The PDK used here is IHP SG13G2 with a modified .lib file: the timing, capacitance and power values were changed, while the .lef, .gds and wire RC files are unchanged. All results below are for the modified .lib, and differ from what the original PDK gives.

===== src/rtl/wb_sim_ctrl.sv =====
// Wishbone simulation-control slave: console character FIFO, exit register,
// 64-bit cycle counter with watchdog, and a parametrised GPIO output register.
module wb_sim_ctrl #(
    parameter logic [63:0] MAX_CYCLES = 64'd0,
    parameter int          NUM_GPIO   = 64,
    parameter int          FIFO_DEPTH = 16,
    localparam int         FIFO_AW    = $clog2(FIFO_DEPTH)
) (
    input  logic                clk,
    input  logic                rst,
    input  logic [4:0]          i_wb_adr,
    input  logic [31:0]         i_wb_dat,
    input  logic [3:0]          i_wb_sel,
    input  logic                i_wb_we,
    input  logic                i_wb_cyc,
    input  logic                i_wb_stb,
    output logic [31:0]         o_wb_rdt,
    output logic                o_wb_ack,
    output logic                o_wb_err,
    output logic [7:0]          o_char_data,
    output logic                o_char_valid,
    input  logic                i_char_ready,
    output logic [NUM_GPIO-1:0] o_gpio,
    output logic                o_done,
    output logic                o_pass,
    output logic                o_timeout,
    output logic [31:0]         o_exit_code
);
    localparam logic [2:0] REG_CHAR    = 3'd0;
    localparam logic [2:0] REG_EXIT    = 3'd1;
    localparam logic [2:0] REG_CYC_LO  = 3'd2;
    localparam logic [2:0] REG_CYC_HI  = 3'd3;
    localparam logic [2:0] REG_GPIO_LO = 3'd4;
    localparam logic [2:0] REG_GPIO_HI = 3'd5;

    logic                ack_r, err_r;
    logic [31:0]         rdt_r;
    logic [7:0]          fifo_mem_r [FIFO_DEPTH];
    logic [FIFO_AW:0]    wr_ptr_r, rd_ptr_r;
    logic [FIFO_AW:0]    level_s;
    logic                fifo_empty_s, fifo_full_s, push_s, pop_s;
    logic [63:0]         cyc_cnt_r;
    logic [31:0]         cyc_hi_r;
    logic                done_r, pass_r, timeout_r;
    logic [31:0]         exit_code_r;
    logic [NUM_GPIO-1:0] gpio_r, gpio_nxt_s;
    logic [63:0]         gpio_rd_s;
    logic [2:0]          idx_s;
    logic                req_s, bad_adr_s, char_drop_s, resp_err_s, wr_ok_s, rd_ok_s;
    logic                exit_wr_s, wd_fire_s, gpio_wr_lo_s, gpio_wr_hi_s;
    logic [31:0]         rd_data_s;
    logic [1:0]          unused_adr_s;

    assign unused_adr_s = i_wb_adr[1:0];
    assign idx_s        = i_wb_adr[4:2];
    assign req_s        = i_wb_cyc & i_wb_stb & ~ack_r & ~err_r;

    // Extra pointer bit separates full (MSBs differ) from empty (pointers equal).
    assign level_s      = wr_ptr_r - rd_ptr_r;
    assign fifo_empty_s = (wr_ptr_r == rd_ptr_r);
    assign fifo_full_s  = (wr_ptr_r[FIFO_AW] != rd_ptr_r[FIFO_AW]) &&
                          (wr_ptr_r[FIFO_AW-1:0] == rd_ptr_r[FIFO_AW-1:0]);
    assign pop_s        = ~fifo_empty_s & i_char_ready;

    assign bad_adr_s    = idx_s[2] & idx_s[1];
    assign char_drop_s  = i_wb_we & (idx_s == REG_CHAR) & i_wb_sel[0] & fifo_full_s & ~pop_s;
    assign resp_err_s   = req_s & (bad_adr_s | char_drop_s);
    assign wr_ok_s      = req_s & i_wb_we & ~resp_err_s;
    assign rd_ok_s      = req_s & ~i_wb_we & ~resp_err_s;
    assign push_s       = wr_ok_s & (idx_s == REG_CHAR) & i_wb_sel[0];
    assign exit_wr_s    = wr_ok_s & (idx_s == REG_EXIT) & ~done_r;
    assign wd_fire_s    = (MAX_CYCLES != 64'd0) & ~done_r & (cyc_cnt_r == (MAX_CYCLES - 64'd1));
    assign gpio_wr_lo_s = wr_ok_s & (idx_s == REG_GPIO_LO);
    assign gpio_wr_hi_s = wr_ok_s & (idx_s == REG_GPIO_HI);

    for (genvar g = 0; g < NUM_GPIO; g++) begin : g_gpio_wr
        localparam int LANE = (g % 32) / 8;
        assign gpio_nxt_s[g] = (((g < 32) ? gpio_wr_lo_s : gpio_wr_hi_s) & i_wb_sel[LANE])
                               ? i_wb_dat[g % 32] : gpio_r[g];
    end

    for (genvar g = 0; g < 64; g++) begin : g_gpio_rd
        if (g < NUM_GPIO) begin : g_on
            assign gpio_rd_s[g] = gpio_r[g];
        end else begin : g_off
            assign gpio_rd_s[g] = 1'b0;
        end
    end

    // Read data multiplexer for the addressed register.
    always_comb begin
        rd_data_s = 32'd0;
        case (idx_s)
            REG_CHAR:    rd_data_s[FIFO_AW:0] = level_s;
            REG_EXIT:    rd_data_s = exit_code_r;
            REG_CYC_LO:  rd_data_s = cyc_cnt_r[31:0];
            REG_CYC_HI:  rd_data_s = cyc_hi_r;
            REG_GPIO_LO: rd_data_s = gpio_rd_s[31:0];
            REG_GPIO_HI: rd_data_s = gpio_rd_s[63:32];
            default:     rd_data_s = 32'd0;
        endcase
    end

    // Character storage; contents need no reset because the pointers gate visibility.
    always_ff @(posedge clk) begin
        if (push_s) begin
            fifo_mem_r[wr_ptr_r[FIFO_AW-1:0]] <= i_wb_dat[7:0];
        end
    end

    // Bus response, FIFO pointers, counter, exit/watchdog status and GPIO.
    always_ff @(posedge clk) begin
        if (rst) begin
            ack_r       <= 1'b0;
            err_r       <= 1'b0;
            rdt_r       <= 32'd0;
            wr_ptr_r    <= '0;
            rd_ptr_r    <= '0;
            cyc_cnt_r   <= 64'd0;
            cyc_hi_r    <= 32'd0;
            done_r      <= 1'b0;
            pass_r      <= 1'b0;
            timeout_r   <= 1'b0;
            exit_code_r <= 32'd0;
            gpio_r      <= '0;
        end else begin
            ack_r <= req_s & ~resp_err_s;
            err_r <= resp_err_s;
            rdt_r <= rd_ok_s ? rd_data_s : 32'd0;
            if (push_s) begin
                wr_ptr_r <= wr_ptr_r + {{FIFO_AW{1'b0}}, 1'b1};
            end
            if (pop_s) begin
                rd_ptr_r <= rd_ptr_r + {{FIFO_AW{1'b0}}, 1'b1};
            end
            if (rd_ok_s && (idx_s == REG_CYC_LO)) begin
                cyc_hi_r <= cyc_cnt_r[63:32];
            end
            // The counter holds its value on the edge that sets done.
            if (!done_r && !exit_wr_s && !wd_fire_s) begin
                cyc_cnt_r <= cyc_cnt_r + 64'd1;
            end
            if (exit_wr_s) begin
                done_r      <= 1'b1;
                exit_code_r <= i_wb_dat;
                pass_r      <= (i_wb_dat == 32'd0);
            end else if (wd_fire_s) begin
                done_r    <= 1'b1;
                timeout_r <= 1'b1;
                pass_r    <= 1'b0;
            end
            gpio_r <= gpio_nxt_s;
        end
    end

    assign o_wb_ack     = ack_r;
    assign o_wb_err     = err_r;
    assign o_wb_rdt     = rdt_r;
    assign o_char_valid = ~fifo_empty_s;
    assign o_char_data  = fifo_empty_s ? 8'd0 : fifo_mem_r[rd_ptr_r[FIFO_AW-1:0]];
    assign o_gpio       = gpio_r;
    assign o_done       = done_r;
    assign o_pass       = pass_r;
    assign o_timeout    = timeout_r;
    assign o_exit_code  = exit_code_r;
endmodule


===== config.mk =====
export PLATFORM = ihp-sg13g2
export DESIGN_NAME = wb_sim_ctrl
export DESIGN_NICKNAME = d
export VERILOG_FILES = /design/src/rtl/wb_sim_ctrl.sv
export SDC_FILE = /design/constraint.sdc
export NUM_CORES = 1
export LEC_CHECK = 0
export BUFFER_PORTS_ARGS = -buffer_cell sg13g2_buf_2
export CORE_UTILIZATION = 50
export CTS_CLUSTER_DIAMETER = 50
export CTS_CLUSTER_SIZE = 6
export DETAILED_ROUTE_END_ITERATION = 8
export LIB_FILES = /design/modified/sg13g2_stdcell_typ_1p20V_25C.lib
export PLACE_DENSITY = 0.73
export SYNTH_ARGS = -nofsm -noshare
export SYNTH_HDL_FRONTEND = slang
export SYNTH_SLANG_ARGS = --single-unit

===== constraint.sdc =====
create_clock -name clk -period 1.7 [get_ports clk]
set_clock_uncertainty 0.05 [all_clocks]
set_input_delay 0.425 -clock clk [delete_from_list [all_inputs] [get_ports clk]]
set_output_delay 0.425 -clock clk [all_outputs]
set_load 0.03 [all_outputs]

===== ihp-sg13g2_excerpts/config.mk =====
# Excerpt of ihp-sg13g2/config.mk
# A value set with ?= is a default, which the design's own settings replace.
export DONT_USE_CELLS += \
sg13g2_lgcp_1 \
sg13g2_sighold \
sg13g2_slgcp_1 \
sg13g2_dfrbp_2
export MIN_ROUTING_LAYER    ?= Metal2
export MAX_ROUTING_LAYER    ?= Metal5

===== ihp-sg13g2_excerpts/tech.lef =====
# Excerpt of ihp-sg13g2/lef/sg13g2_tech.lef
LAYER Metal2
  TYPE ROUTING ;
  DIRECTION VERTICAL ;
  PITCH 0.48 ;
  WIDTH 0.20 ;
END Metal2
LAYER Metal3
  TYPE ROUTING ;
  DIRECTION HORIZONTAL ;
  PITCH 0.42 ;
  WIDTH 0.20 ;
END Metal3
LAYER Metal4
  TYPE ROUTING ;
  DIRECTION VERTICAL ;
  PITCH 0.48 ;
  WIDTH 0.20 ;
END Metal4
LAYER Metal5
  TYPE ROUTING ;
  DIRECTION HORIZONTAL ;
  PITCH 0.42 ;
  WIDTH 0.20 ;
END Metal5
# Excerpt of ihp-sg13g2/lef/sg13g2_stdcell.lef
SITE CoreSite
  CLASS CORE ;
  SIZE 0.48 BY 3.78 ;
END CoreSite

===== ihp-sg13g2_excerpts/setRC.tcl =====
# Excerpt of ihp-sg13g2/setRC.tcl
# Resistance in kohm and capacitance in pF, per um of wire. Final timing uses extracted values instead.
set_layer_rc -layer Metal2 -resistance 2.53519E-03 -capacitance 1.69121E-04
set_layer_rc -layer Metal3 -resistance 1.54329E-03 -capacitance 1.82832E-04
set_layer_rc -layer Metal4 -resistance 6.31424E-04 -capacitance 1.66454E-04
set_layer_rc -layer Metal5 -resistance 6.84051E-04 -capacitance 8.57431E-05
set_wire_rc -signal -resistance 2.07259E-03 -capacitance 1.73072E-04
set_wire_rc -clock -resistance 2.48603E-03 -capacitance 1.44812E-04

===== ihp-sg13g2_excerpts/modified/cells.lib =====
/* Modified .lib (not the original IHP SG13G2 values) */
/* An excerpt, not the whole library; the values are the modified ones that the flow read. Cells:
   for some kinds of gate, the type with the most total area after synthesis of the first run. It
   also covers part of the worst setup path after layout of the first run. Delay tables are given
   for some arcs of that path, cut to the rows and columns near its slews and loads. The other
   tables are samples, cut to their first index points. Everything else is left out. */
/* /design/modified/sg13g2_stdcell_typ_1p20V_25C.lib (modified) */
library (sg13g2_stdcell_typ_1p20V_25C) {
  delay_model : table_lookup;
  capacitive_load_unit (1,pf);
  leakage_power_unit : "1pW";
  time_unit : "1ns";
  voltage_unit : "1V";
  nom_voltage : 1.2;
  power_lut_template (POWER_7x7ds1) {
    variable_1 : input_transition_time;
    variable_2 : total_output_net_capacitance;
  }
  lu_table_template (TIMING_DELAY_7x7ds1) {
    variable_1 : input_net_transition;
    variable_2 : total_output_net_capacitance;
  }
  power_lut_template (passive_POWER_7x1ds1) {
    variable_1 : input_transition_time;
  }
  cell (sg13g2_a21oi_1) {
    area : 9.072;
    cell_leakage_power : 59.528;
    pin (Y) {
      direction : "output";
      function : "!((A1*A2)+B1)";
      max_capacitance : 0.3;
      timing () {
        related_pin : "A1";
        timing_sense : negative_unate;
        timing_type : combinational;
        cell_rise (TIMING_DELAY_7x7ds1) {
          index_1 ("0.0186, 0.0966, 0.174");
          index_2 ("0.001, 0.0234");
          values ( \
            "0.0347135, 0.13224", \
            "0.0537594, 0.15626", \
            "0.0641851, 0.176454" \
          );
        }
      }
    }
    pin (A1) {
      direction : "input";
      capacitance : 0.00370712;
    }
    pin (A2) {
      direction : "input";
      capacitance : 0.00375087;
    }
    pin (B1) {
      direction : "input";
      capacitance : 0.0035403;
    }
  }
  cell (sg13g2_and2_1) {
    area : 9.072;
    cell_leakage_power : 74.3094;
    pin (X) {
      direction : "output";
      function : "(A*B)";
      max_capacitance : 0.3;
      timing () {
        related_pin : "B";
        timing_sense : positive_unate;
        timing_type : combinational;
        cell_fall (TIMING_DELAY_7x7ds1) {
          index_1 ("0.0186, 0.0966");
          index_2 ("0.001, 0.0234");
          values ( \
            "0.0639026, 0.122684", \
            "0.101261, 0.161218" \
          );
        }
      }
    }
    pin (A) {
      direction : "input";
      capacitance : 0.00284767;
    }
    pin (B) {
      direction : "input";
      capacitance : 0.00284045;
    }
  }
  cell (sg13g2_buf_1) {
    area : 7.2576;
    cell_leakage_power : 61.7775;
    pin (X) {
      direction : "output";
      function : "A";
      max_capacitance : 0.3;
      timing () {
        related_pin : "A";
        timing_sense : positive_unate;
        timing_type : combinational;
        cell_rise (TIMING_DELAY_7x7ds1) {
          index_1 ("0.0186, 0.0966");
          index_2 ("0.001, 0.0234, 0.039");
          values ( \
            "0.0337966, 0.0784142, 0.108046", \
            "0.0564225, 0.101475, 0.131155" \
          );
        }
      }
    }
    pin (A) {
      direction : "input";
      capacitance : 0.00217285;
    }
  }
  cell (sg13g2_buf_2) {
    area : 9.072;
    pin (X) {
      direction : "output";
      function : "A";
      max_capacitance : 0.6;
      timing () {
        related_pin : "A";
        timing_sense : positive_unate;
        timing_type : combinational;
        cell_fall (TIMING_DELAY_7x7ds1) {
          index_1 ("0.0186, 0.0966");
          index_2 ("0.001, 0.0468, 0.078");
          values ( \
            "0.0415124, 0.0833462, 0.10724", \
            "0.0661835, 0.108901, 0.132853" \
          );
        }
      }
    }
    pin (A) {
      direction : "input";
      capacitance : 0.00251449;
    }
  }
  cell (sg13g2_buf_8) {
    area : 23.5872;
    pin (X) {
      direction : "output";
      function : "A";
      max_capacitance : 2.4;
      timing () {
        related_pin : "A";
        timing_sense : positive_unate;
        timing_type : combinational;
        cell_rise (TIMING_DELAY_7x7ds1) {
          index_1 ("0.0186, 0.0966");
          index_2 ("0.001, 0.1872, 0.312");
          values ( \
            "0.0379919, 0.0875235, 0.117353", \
            "0.0637014, 0.114033, 0.143761" \
          );
        }
      }
    }
    pin (A) {
      direction : "input";
      capacitance : 0.00822315;
    }
  }
  cell (sg13g2_dfrbpq_1) {
    area : 48.9888;
    cell_leakage_power : 316.52;
    pin (Q) {
      direction : "output";
      function : "IQ";
      max_capacitance : 0.3;
    }
    pin (CLK) {
      direction : "input";
      capacitance : 0.00243732;
      internal_power () {
        rise_power (passive_POWER_7x1ds1) {
          index_1 ("0.0186, 0.0966");
          values ( \
            "0.0157969, 0.0152445" \
          );
        }
      }
    }
    pin (D) {
      direction : "input";
      capacitance : 0.00124927;
    }
    pin (RESET_B) {
      direction : "input";
      capacitance : 0.00447626;
    }
    ff (IQ,IQN) {
      clear : "RESET_B'";
      clocked_on : "CLK";
      next_state : "D";
    }
  }
  cell (sg13g2_dfrbpq_2) {
    area : 50.8032;
    pin (Q) {
      direction : "output";
      function : "IQ";
      max_capacitance : 0.6;
      timing () {
        related_pin : "CLK";
        timing_sense : non_unate;
        timing_type : rising_edge;
        cell_rise (TIMING_DELAY_7x7ds1) {
          index_1 ("0.0186, 0.0966, 0.174");
          index_2 ("0.001, 0.0468");
          values ( \
            "0.155755, 0.222498", \
            "0.190676, 0.25741", \
            "0.214565, 0.281284" \
          );
        }
      }
    }
    pin (CLK) {
      direction : "input";
      capacitance : 0.00244557;
    }
    pin (D) {
      direction : "input";
      capacitance : 0.00125249;
    }
    pin (RESET_B) {
      direction : "input";
      capacitance : 0.00451503;
    }
    ff (IQ,IQN) {
      clear : "RESET_B'";
      clocked_on : "CLK";
      next_state : "D";
    }
  }
  cell (sg13g2_inv_1) {
    area : 5.4432;
    cell_leakage_power : 33.3917;
    pin (Y) {
      direction : "output";
      function : "!(A)";
      max_capacitance : 0.3;
      timing () {
        related_pin : "A";
        timing_sense : negative_unate;
        timing_type : combinational;
        cell_rise (TIMING_DELAY_7x7ds1) {
          index_1 ("0.0186, 0.0966, 0.174");
          index_2 ("0.001, 0.0234");
          values ( \
            "0.0170687, 0.0704644", \
            "0.0330617, 0.105725", \
            "0.0410512, 0.133655" \
          );
        }
      }
    }
    pin (A) {
      direction : "input";
      capacitance : 0.00367034;
    }
  }
  cell (sg13g2_mux2_1) {
    area : 18.144;
    cell_leakage_power : 150.267;
    pin (X) {
      direction : "output";
      function : "(!S*A0)+(S*A1)";
      max_capacitance : 0.3;
      internal_power () {
        related_pin : "S";
        rise_power (POWER_7x7ds1) {
          index_1 ("0.0186, 0.0966, 0.174");
          index_2 ("0.001, 0.0234");
          values ( \
            "0.00953061, 0.00993024", \
            "0.0094347, 0.00981407", \
            "0.00940194, 0.00970697" \
          );
        }
      }
    }
    pin (A0) {
      direction : "input";
      capacitance : 0.00278055;
    }
    pin (A1) {
      direction : "input";
      capacitance : 0.00288461;
    }
    pin (S) {
      direction : "input";
      capacitance : 0.00505031;
    }
  }
  cell (sg13g2_mux4_1) {
    area : 38.1024;
    pin (X) {
      direction : "output";
      function : "(A0*(!S0*!S1))+(A1*(S0*!S1))+(A2*(!S0*S1))+(A3*(S0*S1))";
      max_capacitance : 0.3;
      timing () {
        related_pin : "A2";
        timing_sense : positive_unate;
        timing_type : combinational;
        cell_fall (TIMING_DELAY_7x7ds1) {
          index_1 ("0.0186, 0.0966");
          index_2 ("0.001, 0.0234, 0.039");
          values ( \
            "0.130811, 0.193218, 0.223699", \
            "0.155408, 0.217825, 0.248645" \
          );
        }
      }
    }
    pin (A0) {
      direction : "input";
      capacitance : 0.0027824;
    }
    pin (A1) {
      direction : "input";
      capacitance : 0.00275974;
    }
    pin (A2) {
      direction : "input";
      capacitance : 0.00278105;
    }
    pin (A3) {
      direction : "input";
      capacitance : 0.00284281;
    }
    pin (S0) {
      direction : "input";
      capacitance : 0.00824878;
    }
    pin (S1) {
      direction : "input";
      capacitance : 0.00501805;
    }
  }
  cell (sg13g2_nand2_1) {
    area : 7.2576;
    cell_leakage_power : 51.9972;
    pin (Y) {
      direction : "output";
      function : "!(A*B)";
      max_capacitance : 0.3;
      timing () {
        related_pin : "A";
        timing_sense : negative_unate;
        timing_type : combinational;
        cell_rise (TIMING_DELAY_7x7ds1) {
          index_1 ("0.0186, 0.0966");
          index_2 ("0.001, 0.0234, 0.039");
          values ( \
            "0.0231724, 0.0885975, 0.132698", \
            "0.0445797, 0.132103, 0.177777" \
          );
        }
      }
      internal_power () {
        related_pin : "B";
        rise_power (POWER_7x7ds1) {
          index_1 ("0.0186, 0.0966");
          index_2 ("0.001, 0.0234, 0.039");
          values ( \
            "0.00322249, 0.00346623, 0.00342545", \
            "0.00297048, 0.00324134, 0.00324993" \
          );
        }
      }
    }
    pin (A) {
      direction : "input";
      capacitance : 0.00297251;
    }
    pin (B) {
      direction : "input";
      capacitance : 0.00306746;
    }
  }
  cell (sg13g2_nor2b_1) {
    area : 9.072;
    cell_leakage_power : 71.6419;
    pin (Y) {
      direction : "output";
      function : "!(A+!B_N)";
      max_capacitance : 0.3;
      timing () {
        related_pin : "A";
        timing_sense : negative_unate;
        timing_type : combinational;
        cell_rise (TIMING_DELAY_7x7ds1) {
          index_1 ("0.0186, 0.0966, 0.174");
          index_2 ("0.001, 0.0234, 0.039");
          values ( \
            "0.0296705, 0.141194, 0.216935", \
            "0.0489334, 0.170822, 0.24666", \
            "0.0593177, 0.198914, 0.275948" \
          );
        }
      }
    }
    pin (A) {
      direction : "input";
      capacitance : 0.0026896;
    }
    pin (B_N) {
      direction : "input";
      capacitance : 0.00208466;
    }
  }
  cell (sg13g2_o21ai_1) {
    area : 9.072;
    cell_leakage_power : 138.038;
    pin (Y) {
      direction : "output";
      function : "!((A1+A2)*B1)";
      max_capacitance : 0.3;
      timing () {
        related_pin : "A1";
        timing_sense : negative_unate;
        timing_type : combinational;
        cell_rise (TIMING_DELAY_7x7ds1) {
          index_1 ("0.0186, 0.0966");
          index_2 ("0.001, 0.0234, 0.039");
          values ( \
            "0.0474575, 0.158775, 0.234999", \
            "0.0676973, 0.181783, 0.258207" \
          );
        }
      }
    }
    pin (A1) {
      direction : "input";
      capacitance : 0.00333783;
    }
    pin (A2) {
      direction : "input";
      capacitance : 0.00330719;
    }
    pin (B1) {
      direction : "input";
      capacitance : 0.00317753;
    }
  }
  cell (sg13g2_or3_1) {
    area : 12.7008;
    cell_leakage_power : 79.2499;
    pin (X) {
      direction : "output";
      function : "(A+B+C)";
      max_capacitance : 0.3;
      timing () {
        related_pin : "A";
        timing_sense : positive_unate;
        timing_type : combinational;
        cell_rise (TIMING_DELAY_7x7ds1) {
          index_1 ("0.0186, 0.0966");
          index_2 ("0.001, 0.0234, 0.039");
          values ( \
            "0.0497084, 0.101792, 0.135448", \
            "0.0811903, 0.133577, 0.167203" \
          );
        }
      }
    }
    pin (A) {
      direction : "input";
      capacitance : 0.00238669;
    }
    pin (B) {
      direction : "input";
      capacitance : 0.00232542;
    }
    pin (C) {
      direction : "input";
      capacitance : 0.00221083;
    }
  }
  cell (sg13g2_tiehi) {
    area : 7.2576;
    cell_leakage_power : 58.0661;
    pin (L_HI) {
      direction : "output";
      function : "1";
    }
  }
  cell (sg13g2_xnor2_1) {
    area : 14.5152;
    cell_leakage_power : 112.965;
    pin (Y) {
      direction : "output";
      function : "!(A^B)";
      max_capacitance : 0.3;
      timing () {
        related_pin : "A";
        timing_sense : non_unate;
        timing_type : combinational;
        cell_rise (TIMING_DELAY_7x7ds1) {
          index_1 ("0.0186, 0.0966, 0.174");
          index_2 ("0.001, 0.0234");
          values ( \
            "0.0603797, 0.206921", \
            "0.090951, 0.242627", \
            "0.109942, 0.273467" \
          );
        }
      }
    }
    pin (A) {
      direction : "input";
      capacitance : 0.00730833;
    }
    pin (B) {
      direction : "input";
      capacitance : 0.0066148;
    }
  }
}

The following results are with the modified .lib, not the original.
; ---- Use of the excerpt's cells after synthesis of the first run
[synth_cells_by_type]
columns = cell_type, count, area_um2
row1 = dfrbpq_1, 370, 18125.9
row2 = mux2_1, 211, 3828.4
row3 = nand2_1, 244, 1770.9
row4 = mux4_1, 40, 1524.1
row5 = a21oi_1, 153, 1388.0
row6 = buf_1, 126, 914.5
row7 = nor2b_1, 92, 834.6
row8 = buf_2, 68, 616.9
row9 = o21ai_1, 59, 535.2
row10 = or3_1, 22, 279.4
row11 = and2_1, 23, 208.7
row12 = xnor2_1, 14, 203.2
row13 = buf_8, 8, 188.7
row14 = inv_1, 25, 136.1
row15 = tiehi, 1, 7.3
row16 = types not in the excerpt (23), 344, 3672.3
row17 = all cells, 1800, 34234.0

; ---- Slew, load and delay along the final worst setup path of the first run
; Extracted parasitics: loads include the wires, and delays are computed at the effective capacitance, not at the whole load.
[layout_path_start]
path_type = register to output
launch_clock_arrival_ns = 0.2583
[layout_arcs]
columns = cell_type, pins, edge_in_out, input_wire_delay_ns, input_transition_ns, load_pF, cell_delay_ns, out_arrival_ns
row1 = dfrbpq_2, CLK to Q, rise to rise, 0.0000, 0.0145, 0.0268, 0.1915, 0.4497
row2 = buf_8, A to X, rise to rise, 0.0002, 0.0611, 0.0290, 0.0593, 0.5092
row3 = buf_1, A to X, rise to rise, 0.0009, 0.0197, 0.0351, 0.1008, 0.6109
row4 = mux4_1, S0 to X, rise to fall, 0.0002, 0.1009, 0.0149, 0.2200, 0.8311
row5 = mux4_1, A2 to X, fall to fall, 0.0003, 0.0581, 0.0098, 0.1677, 0.9992
row6 = and2_1, B to X, fall to fall, 0.0001, 0.0472, 0.0056, 0.0896, 1.0889
row7 = buf_2, A to X, fall to fall, 0.0001, 0.0294, 0.0339, 0.0746, 1.1636
[layout_path_end]
t_arrival_ns = 1.1642
t_required_ns = 1.2250
path_slack_ns = 0.0608

The following results are with the modified .lib, not the original.
==> impl_results.md, run 1 <==
* Outcome: complete, but fails checks
* Failing checks: max-fanout violations
* DR WL/cell at 30.7 µm
* Sequential Area at approximately 18000 µm²
* Gr ovfl total at 0
* Worst hold path class: flop to flop
* Largest fanout on the critical path at 3
* Worst EP required at between 1 and 1.5 ns
* First-pass GRT wire length at roughly 110000 µm
* Synthesis Warnings at 1
* GR Util All Layers at between 10 and 15%
* Max Fclk at 0.610 GHz
* RSZ-0062 raised after global routing: true
* Die H at about 300 µm
* Largest net degree at the start of global routing at 17
* CTS clk-pin slew, worst paths at 0.01 ns
* Multi-input gate area at roughly 14000 µm²
* PwrDens at slightly below 800 nW/µm²
* Fin nets at roughly 2500
* Final hold violations at 0
* Worst reg2reg path depth at 10
* CTS root buffer: buf_8
* Num rows at between 60 and 70
* Syn-to-layout area delta at 25.3%
* LEAKAGE at 1610 nW
* Most frequent cells after synthesis: 370 x dfrbpq_1, 244 x nand2_1, 211 x mux2_1, 153 x a21oi_1, 126 x buf_1
* CTS buffer count at between 80 and 90
* Antenna diodes at 0
* Peak VDD IR at approximately 16 mV
* Initial antenna violation count at 0
* Final Total Pwr at about 34 mW
* Placer Congestion at between 0.5 and 0.6
* Clock tree from TritonCTS: done
* Clock Path Buffers at 3
* Seq/Total Area, Yosys at 52.9%
* Buffers added on ports at 185
* CTS Sinks at between 300 and 400
* Initial Utilization at between 50 and 60%
* DRC Markers at 0
* I/O pins at around 190
* DR iter-0 viols at roughly 900
* Final WL at approximately 76000 µm
* Slew @ Worst Pin at ~0.27 ns
* Placed cell areas at 38200 µm²
* MaxCap Viol Count at 0
* Hold-critical path depth at 2
* Yosys top cell area share at between 50% and 60%
* Mapped Area at approximately 34000 µm²
* Via count at roughly 15000
* H-tree depth at 4
* Core Area at between 60000 and 70000 µm²
* Synth area leader: dfrbpq_1
* Slew Limit Fails at 0
* Number of global-route vias before repair at 15000
* Die area at ~88000 µm²
* Number of fillers in the final layout at 3100
* Primary FF master, synth: dfrbpq_1
* Worst slew margin at a little under 90%
* Die X at 297 µm
* Data arrival time of the critical path at roughly 1.2 ns
* Post-synth cell types at 38
* Max-fanout violation count at 1
* Finished Cell Area at between 40000 and 50000 µm²
* Taps Inserted at 0
* Synth Register Bits at 370
* Share of cells above drive strength 1 at between 10% and 20%
* Setup violators final at 0
* Worst skew pair latency at 0.26 ns
* Post-layout min period at between 1.5 and 2 ns
* Post-route antenna net violation count at 0
* Kind of critical path: flop to output pin
* CP endpoint kind: output pin
* Final Cycle Share at roughly 96%
* Synthesized area per cell at approximately 19 µm²
* Pre-antenna DRT Iters at 5
* Crit start category: flop
* Hold_buf cts at 0
* Detailed Place HPWL at 57600 µm
* DR vias/cell at around 6
* Mapped Cells at 1800
* Most common cell in the netlist: dfrbpq_1
* Area contributors post-synth: dfrbpq_1 53%, mux2_1 11%, nand2_1 5.2%
[flip-flops by register name, summed over array words and instances, names as in the netlist, named ones only]
name / flops
o_wb_ack: 1
o_pass: 1
o_wb_err: 1
o_wb_rdt: 32
cyc_cnt_r: 64
wr_ptr_r: 5
cyc_hi_r: 32
fifo_mem_r: 128
o_gpio: 64
o_done: 1
rd_ptr_r: 5
o_exit_code: 32
[where the power goes]
part           switching (mW)  total, mW  internal (mW)
Sequential             0.0215       17.0           17.0
Combinational           0.384      0.594          0.210
Clock                    3.13       15.9           12.8
[layer usage]
metal / global-route usage, % / wire length (µm)
Metal2: 27.1 / 39000
Metal3: 17.8 / 33900
Metal4: 0.475 / 3030
Metal5: 0 / 71
[cell families after synthesis]
| group | synth area share [%] |
|---|---|
| AOI/OAI and AO/OA | 7.48 |
| xor gates and xnor gates | 1.10 |
| buffers and inverters | 6.59 |
| DFF | 52.9 |
| muxes | 15.6 |
| other | 0.0424 |
| and+or+nand+nor | 16.2 |
[placed cells by master, fill, tap and decap left out, drive strengths merged, types with 40 or more instances in the layout]
cell type	n
buf	527
tiehi	370
dfrbpq	370
nand2	245
mux2	211
a21oi	153
nor2b	92
nor2	84
o21ai	59
a22oi	50
nand4	47
mux4	40
[stage by stage]
| step | setup WS, ns | hold WS (ns) | utilization, % | std cells | TNS [ns] |
|---|---|---|---|---|---|
| after floorplan | 0.188 | 0.202 | - | 2169 | 0 |
| after global placement | 0.0762 | 0.212 | 56.9 | 2346 | 0 |
| after detailed placement | 0.0267 | 0.215 | 56.9 | 2346 | 0 |
| after CTS | 0.00963 | 0.218 | 63.8 | 2468 | 0 |
| after global routing | -0.0223 | 0.229 | 63.9 | 2477 | -0.137 |
| final | 0.0608 | 0.219 | 63.9 | 2477 | 0 |
[worst max-delay path, stage by stage (launching register included)]
cell	delay, ns
dfrbpq_2	0.19
buf_8	0.06
buf_1	0.10
mux4_1	0.22
mux4_1	0.17
and2_1	0.09
buf_2	0.07
[what timing repair did]
action,4_1_cts,5_1_grt
pin swaps,5,5
setup buffers,5,9
resized for setup,8,8
endpoints found under the setup margin,9,9
hold endpoints to repair,0,0
[path summary, 6_finish.rpt]
kind / startpoint / to / slack (ns)
worst max register to register: rd_ptr_r[1] / fifo_mem_r[3][3] / 0.22
worst max-delay path: flop / o_char_data[2] / 0.06
worst min register to register: cyc_hi_r[4] / cyc_hi_r[4] / 0.22
worst min-delay path: cyc_hi_r[4] / cyc_hi_r[4] / 0.22
[cell type report]
type	instances	area share, %
repair buffers	420	8.23
clock buffers	107	10.5
flip-flops and latches	370	42.3
inverters	26	0.334
clock inverters	10	0.135
tie cells	371	6.28
multi-input cells	1173	32.3
(Power assumes the default switching activity.)
==> inputs of run 2 (changes only) <==
==> constraint.sdc (replaced) <==
create_clock -name clk -period 1.6 [get_ports clk]
set_clock_uncertainty 0.05 [all_clocks]
set_input_delay 0.4 -clock clk [delete_from_list [all_inputs] [get_ports clk]]
set_output_delay 0.4 -clock clk [all_outputs]
set_load 0.03 [all_outputs]
The following results are with the modified .lib, not the original.
==> run 2 against run 1 <==
  * Critical path depth is the same
  * The run still ends with max-fanout violations unresolved
  * Routed wire length shrank 0.61%
  * Cell count grew 0.32%
  * Via count fell by 0.75%
  * Sequential share of layout area shrank 0.27 points
  * First-iteration DRC count is 9.7% higher
==> impl_results.md, run 2 (synthesis gave the netlist of run 1 again) <==
* CTS root buffer: buf_8 (unchanged)
* Num rows at 68 (unchanged)
* First-pass GRT wire length at 113000 µm (about the same)
* Most frequent CP cell: mux4_1 (unchanged)
* Pre-antenna DRT Iters at 4 (was 5)
* CP max stage cell: mux4_1 (unchanged)
* Commonest cells after routing, fill and taps aside: 370 x tiehi, 364 x dfrbpq_1, 244 x nand2_1, 221 x buf_2, 211 x mux2_1 (was 370 x tiehi, 364 x dfrbpq_1, 244 x nand2_1, 219 x buf_2, 211 x mux2_1)
* Dpl cells at 2354 (was 2346)
* Taps Inserted at 0 (unchanged)
* Number of global-route vias before repair at 14900 (was 15000)
* GR Util All Layers at 11.1% (about the same)
* Commonest non-fill, non-tap cell in the layout: tiehi (unchanged)
* Final hold violations at 0 (unchanged)
* Placer Congestion at 0.537 (was 0.536)
* Final WL at 75500 µm (was 75900 µm)
* Setup violators final at 0 (unchanged)
* Reg2reg setup slack at 0.15 ns (was 0.22 ns)
* Worst path cell trace: buf_8 -> buf_16 -> mux4_1 -> mux4_1 -> and2_1 -> buf_4 (was buf_8 -> buf_1 -> mux4_1 -> mux4_1 -> and2_1 -> buf_2)
* Slew Limit Fails at 0 (unchanged)
* Hold EP: o_pass (was cyc_hi_r[4])
* Number of fillers in the final layout at 3105 (was 3100)
* MaxCap Viol Count at 0 (unchanged)
* Outcome: complete, but fails checks (unchanged)
* DRC Markers at 0 (unchanged)
* Worst hold path class: flop to flop (unchanged)
* Slew @ Worst Pin at 0.285 ns (was 0.275 ns)
* DR WL/cell at 30.4 µm (was 30.7 µm)
* Worst skew pair latency at 0.26 ns (about the same)
* Largest fanout on the critical path at 7 (was 3)
* CP endpoint kind: output pin (unchanged)
* Worst reg2reg path depth at 7 (was 10)
* Delay of the slowest critical-path stage at 0.22 ns (about the same)
* Initial Utilization at 51.0% (unchanged)
* Hold_ws at 0.219 ns (about the same)
* Initial antenna violation count at 0 (unchanged)
* Worst slew margin at 88.6% (was 89.0%)
* Max Fclk at about 0.65 GHz
* Max reg flops at 128 (unchanged)
* DR iter-0 viols at 984 (was 897)
* Worst EP required at 1.15 ns (was 1.22 ns)
* Data arrival time of the critical path at 1.10 ns (was 1.16 ns)
* Final Cycle Share at slightly below 100%
* RSZ-0062 raised after global routing: true (unchanged)
* Hold_buf cts at 0 (unchanged)
* CTS clk-pin slew, worst paths at 0.01 ns (about the same)
* Via count at 14700 (was 14900)
* H-tree depth at 4 (unchanged)
* Sequential Area at 18100 µm² (unchanged)
* PwrDens at 824 nW/µm² (was 782 nW/µm²)
* Post-layout min period at around 1.5 ns
* R2R Path Start: cyc_cnt_r[28] (was rd_ptr_r[1])
* Fin nets at 2502 (was 2494)
* Max-fanout violation count at 1 (unchanged)
* Clock Path Buffers at 3 (unchanged)
* Core Area at 67100 µm² (unchanged)
* Largest net degree at the start of global routing at 17 (unchanged)
* Gr ovfl total at 0 (unchanged)
* DR vias/cell at 5.93 (was 6.00)
* Die H at 297 µm (unchanged)
* Clock tree from TritonCTS: done (unchanged)
* Multi-input gate area at 13800 µm² (unchanged)
* Antenna diodes at 0 (unchanged)
* Buffers added on ports at 185 (unchanged)
* Final Total Pwr at 35.6 mW (was 33.5 mW)
* CTS buffer count at 84 (was 85)
* Finished Layout Cells at 2485 (was 2477)
* Failing checks: max-fanout violations (unchanged)
* Syn-to-layout area delta at 26.1% (was 25.3%)
* Peak VDD IR at 18.1 mV (was 15.9 mV)
* Crit start category: flop (unchanged)
* CTS Sinks at 370 (unchanged)
* Die area at 88000 µm² (unchanged)
* Hold-critical path depth at 2 (unchanged)
* LEAKAGE at 1590 nW (was 1610 nW)
* Share of cells above drive strength 1 at 15.3% (was 14.5%)
* Kind of critical path: flop to output pin (unchanged)
* I/O pins at 189 (unchanged)
* Post-route antenna net violation count at 0 (unchanged)
* Hold_sp: o_pass (was cyc_hi_r[4])
* Die X at 297 µm (unchanged)
* Detailed Place HPWL at 57600 µm (about the same)
* R2r endpoint: cyc_cnt_r[63] (was fifo_mem_r[3][3])
==> run 2: cell count changes in the layout (fill, tap and decap cells not counted), sizes merged <==
| cell | change |
|---|---|
| inv | -3 |
| buf | +11 |
==> run 2: repair_timing <==
item | in CTS | in global routing
gates resized for setup | 9 | 15
pin swaps | 6 | 9
setup buffers | 6 | 9
endpoints found under the setup margin | 9 | 9
==> run 2: worst max path at each step <==
stage	startpoint	to	slack (ns)	cells past startpoint
2_1_floorplan	i_wb_adr[4]	fifo_mem_r[8][0]	0.11	11
5_1_grt	rd_ptr_r[2]	o_char_data[5]	-0.03	8
4_1_cts	flop	o_char_data[6]	0.0004	6
3_3_place_gp	i_wb_adr[4]	fifo_mem_r[2][1]	0.03	8
6_report	flop	o_char_data[0]	0.05	6
3_5_place_dp	i_wb_adr[4]	fifo_mem_r[2][3]	-0.01	8
==> run 2: critical path: cells and delay by family, from the launching register on <==
family / cells / cell delay (ns)
buffers and inverters: 3 / 0.17
multiplexers: 2 / 0.40
flip-flops: 1 / 0.18
AND/OR/NAND/NOR: 1 / 0.08
==> run 2: layout make-up <==
| type | count | area share [%] |
|---|---|---|
| flip-flops and latches | 370 | 42.0 |
| multi-input cells | 1173 | 32.1 |
| clock buffers | 109 | 10.4 |
| repair buffers | 429 | 8.84 |
| tie cells | 371 | 6.24 |
| inverters | 26 | 0.332 |
| clock inverters | 7 | 0.101 |
==> run 2: per-layer routing <==
layer,track usage [%],up-vias,wire length (µm)
Metal2,27.4,6788,38800
Metal1,-,7518,-
Metal5,0,-,94
Metal3,17.8,434,33600
Metal4,0.0970,7,2980
==> run 2: stage by stage <==
stage          area, µm²  worst slack (ns)  setup TNS, ns  util, %
3_3_place_gp       38400            0.0325              0     57.2
2_1_floorplan      36900             0.113              0        -
6_report           43200            0.0539              0     64.3
5_1_grt            43200           -0.0317         -0.159     64.3
4_1_cts            43000          0.000419              0     64.1
3_5_place_dp       38400           -0.0145        -0.0444     57.2
==> run 2: report_power, final <==
group          internal [mW]  switching (mW)
combinational          0.228           0.404
sequential              18.1          0.0224
clock                   13.6            3.30
==> inputs of run 3 (changes only) <==
==> constraint.sdc (replaced) <==
create_clock -name clk -period 1.6 [get_ports clk]
set_clock_uncertainty 0.05 [all_clocks]
set_input_delay 0.08 -clock clk [delete_from_list [all_inputs] [get_ports clk]]
set_output_delay 0.08 -clock clk [all_outputs]
set_load 0.03 [all_outputs]
The following results are with the modified .lib, not the original.
==> run 3 against run 2 <==
  * Register-to-register slack hardly changed
  * Clock power about the same
  * Sequential power about the same
  * Routed wire length increased by 1.0%
  * Cell count about the same
  * Largest power group unchanged
  * The flow still finishes with violations (max-fanout violations)
  * Critical path type is now flop to flop
  * First-iteration DRC count up 6.0%
==> impl_results.md, run 3 (synthesis gave the netlist of run 1 again) <==
* Outcome: complete, but fails checks (unchanged)
* Failing checks: max-fanout violations (unchanged)
* Clock tree from TritonCTS: done (unchanged)
* DR vias/cell at 6.02 (was 5.93)
* Share of cells above drive strength 1 at 13.9% (was 15.3%)
* Worst skew pair latency at 0.26 ns (about the same)
* CTS Sinks at 370 (unchanged)
* Kind of critical path: flop to flop (was flop to output pin)
* RSZ-0062 raised after global routing: false (was true)
* Final Cycle Share at 90.4% (was 96.6%)
* Max reg flops at 128 (unchanged)
* Largest fanout on the critical path at 8 (was 7)
* Die H at 297 µm (unchanged)
* Num rows at 68 (unchanged)
* Worst slew margin at 81.8% (was 88.6%)
* Die area at 88000 µm² (unchanged)
* Top Metal Used: Metal5 (unchanged)
* PwrDens at 825 nW/µm² (was 824 nW/µm²)
* CP endpoint kind: flop (was output pin)
* Slew Limit Fails at 0 (unchanged)
* Commonest non-fill, non-tap cell in the layout: tiehi (unchanged)
* Flop pwr share at 50.7% (was 50.8%)
* Final WL at 76200 µm (was 75500 µm)
* DRC Markers at 0 (unchanged)
* Clock Path Buffers at 3 (unchanged)
* Worst hold path class: input port to flop (was flop to flop)
* CTS buffer count at 85 (was 84)
* Pre-antenna DRT Iters at 5 (was 4)
* Core Area at 67100 µm² (unchanged)
* Final hold violations at 0 (unchanged)
* Hold_ws at 0.0332 ns (was 0.219 ns)
* Max Fclk at 0.692 GHz (was 0.647 GHz)
* Gr ovfl total at 0 (unchanged)
* Initial Utilization at 51.0% (unchanged)
* Placer Congestion at 0.537 (about the same)
* Data arrival time of the critical path at 1.54 ns (was 1.10 ns)
* Largest net degree at the start of global routing at 17 (unchanged)
* Peak VDD IR at 14.0 mV (was 18.1 mV)
* Reg2reg setup slack at 0.15 ns (about the same)
* Antenna diodes at 0 (unchanged)
* H-tree depth at 4 (unchanged)
* Hold EP: wr_ptr_r[4] (was o_pass)
* Net Sw Frac at 10.6% (was 10.5%)
* Worst EP required at 1.69 ns (was 1.15 ns)
* Part of the power in the clock network at 47.4% (about the same)
* Post-layout min period at 1.45 ns (was 1.55 ns)
* First-pass GRT wire length at 114000 µm (was 113000 µm)
* Number of fillers in the final layout at 3063 (was 3105)
* Commonest cells after routing, fill and taps aside: 370 x tiehi, 369 x dfrbpq_1, 244 x nand2_1, 213 x buf_2, 211 x mux2_1 (was 370 x tiehi, 364 x dfrbpq_1, 244 x nand2_1, 221 x buf_2, 211 x mux2_1)
* WL Metal2 at 39500 µm (was 38800 µm)
* Setup violators final at 0 (unchanged)
* Syn-to-layout area delta at 26.4% (was 26.1%)
* Pint at 31.9 mW (about the same)
* Taps Inserted at 0 (unchanged)
* Fin nets at 2505 (was 2502)
* Number of global-route vias before repair at 15000 (was 14900)
* Max-fanout violation count at 1 (unchanged)
* R2r endpoint: cyc_cnt_r[34] (was cyc_cnt_r[63])
* Finished Layout Cells at 2487 (was 2485)
* Psw at 3.78 mW (was 3.73 mW)
* Metal4 routed WL at 3020 µm (was 2980 µm)
* CTS root buffer: buf_8 (unchanged)
* GR Util All Layers at 11.2% (was 11.1%)
* Die X at 297 µm (unchanged)
* Metal3 WL at 33600 µm (about the same)
* R2R Path Start: cyc_cnt_r[8] (was cyc_cnt_r[28])
* Post-route antenna net violation count at 0 (unchanged)
* I/O pins at 189 (unchanged)
* DR iter-0 viols at 1043 (was 984)
* Slew @ Worst Pin at 0.456 ns (was 0.285 ns)
* Crit start category: flop (unchanged)
* Comb pwr share at 2.0% (was 1.8%)
* Detailed Place HPWL at 57500 µm (was 57600 µm)
* Dpl cells at 2329 (was 2354)
* Sum of negative setup slack at 0 ns (unchanged)
* Hold-critical path depth at 4 (was 2)
* LEAKAGE at 1600 nW (was 1590 nW)
* Via count at 15000 (was 14700)
* DR WL/cell at 30.7 µm (was 30.4 µm)
* MaxCap Viol Count at 0 (unchanged)
* Worst reg2reg path depth at 8 (was 7)
* CTS clk-pin slew, worst paths at 0.01 ns (about the same)
* Hold_sp: i_char_ready (was o_pass)
* Initial antenna violation count at 0 (unchanged)
* Buffers added on ports at 185 (unchanged)
==> run 3: cell count changes in the layout (fill, tap and decap cells not counted), sizes merged <==
cell and delta:
inv +4, buf -40, dlygate4sd3 +38
==> run 3: worst max path at each step <==
stage | cells past startpoint | slack [ns] | startpoint | endpoint
final | 8 | 0.15 | cyc_cnt_r[8] | cyc_cnt_r[34]
after CTS | 8 | 0.02 | rd_ptr_r[2] | o_char_data[6]
after global routing | 8 | 0.02 | cyc_cnt_r[8] | cyc_cnt_r[34]
after global placement | 8 | 0.19 | cyc_cnt_r[8] | cyc_cnt_r[33]
after floorplan | 9 | 0.38 | o_wb_ack | fifo_mem_r[8][0]
after detailed placement | 7 | 0.16 | cyc_cnt_r[8] | cyc_cnt_r[35]
==> run 3: worst max-delay path: stages, from the launching register on <==
cell and delay, ns:
dfrbpq_1 0.22, and4_1 0.25, and3_2 0.23, nand4_1 0.17, buf_1 0.11, buf_1 0.10, buf_1 0.06, o21ai_1 0.08
a21oi_1 0.05
==> run 3: final cells by class <==
class | instances | area (µm²) | area share, %
Clock buffer | 105 | 4480 | 10.4
Clock inverter | 11 | 63.5 | 0.147
Inverter | 26 | 143 | 0.331
Multi-Input combinational cell | 1173 | 13800 | 32.0
Sequential cell | 370 | 18100 | 41.9
Tie cell | 371 | 2690 | 6.22
Timing Repair Buffer | 431 | 3930 | 9.08
==> run 3: through the flow <==
stage	utilization [%]	setup WS, ns	cell area [µm²]	power (mW)
after global routing	64.5	0.0192	43300	36.2
after floorplan	-	0.378	36900	18.6
after detailed placement	56.7	0.161	38100	18.8
after CTS	64.4	0.0242	43200	35.6
final	64.5	0.154	43300	35.7
after global placement	56.7	0.195	38100	18.7
==> run 3: layer usage <==
layer / track usage, % / up-vias
Metal1: - / 7537
Metal2: 27.7 / 6950
Metal3: 17.8 / 479
Metal4: 0.276 / 6
Metal5: 0 / -
==> run 3: what timing repair did <==
action                                  4_1_cts  5_1_grt
setup buffers                                 0        4
hold endpoints to repair                     97        0
hold buffers                                 38        0
endpoints found under the setup margin        0        9
gates resized for setup                       0        3
==> run 3: power groups by stage <==
stage                     combinational [mW]  sequential (mW)  clock [mW]
after detailed placement               0.588             18.2           0
after CTS                              0.674             18.1        16.9
after floorplan                        0.380             18.2           0
final                                  0.705             18.1        16.9
after global routing                   0.762             18.1        17.3
after global placement                 0.580             18.2           0
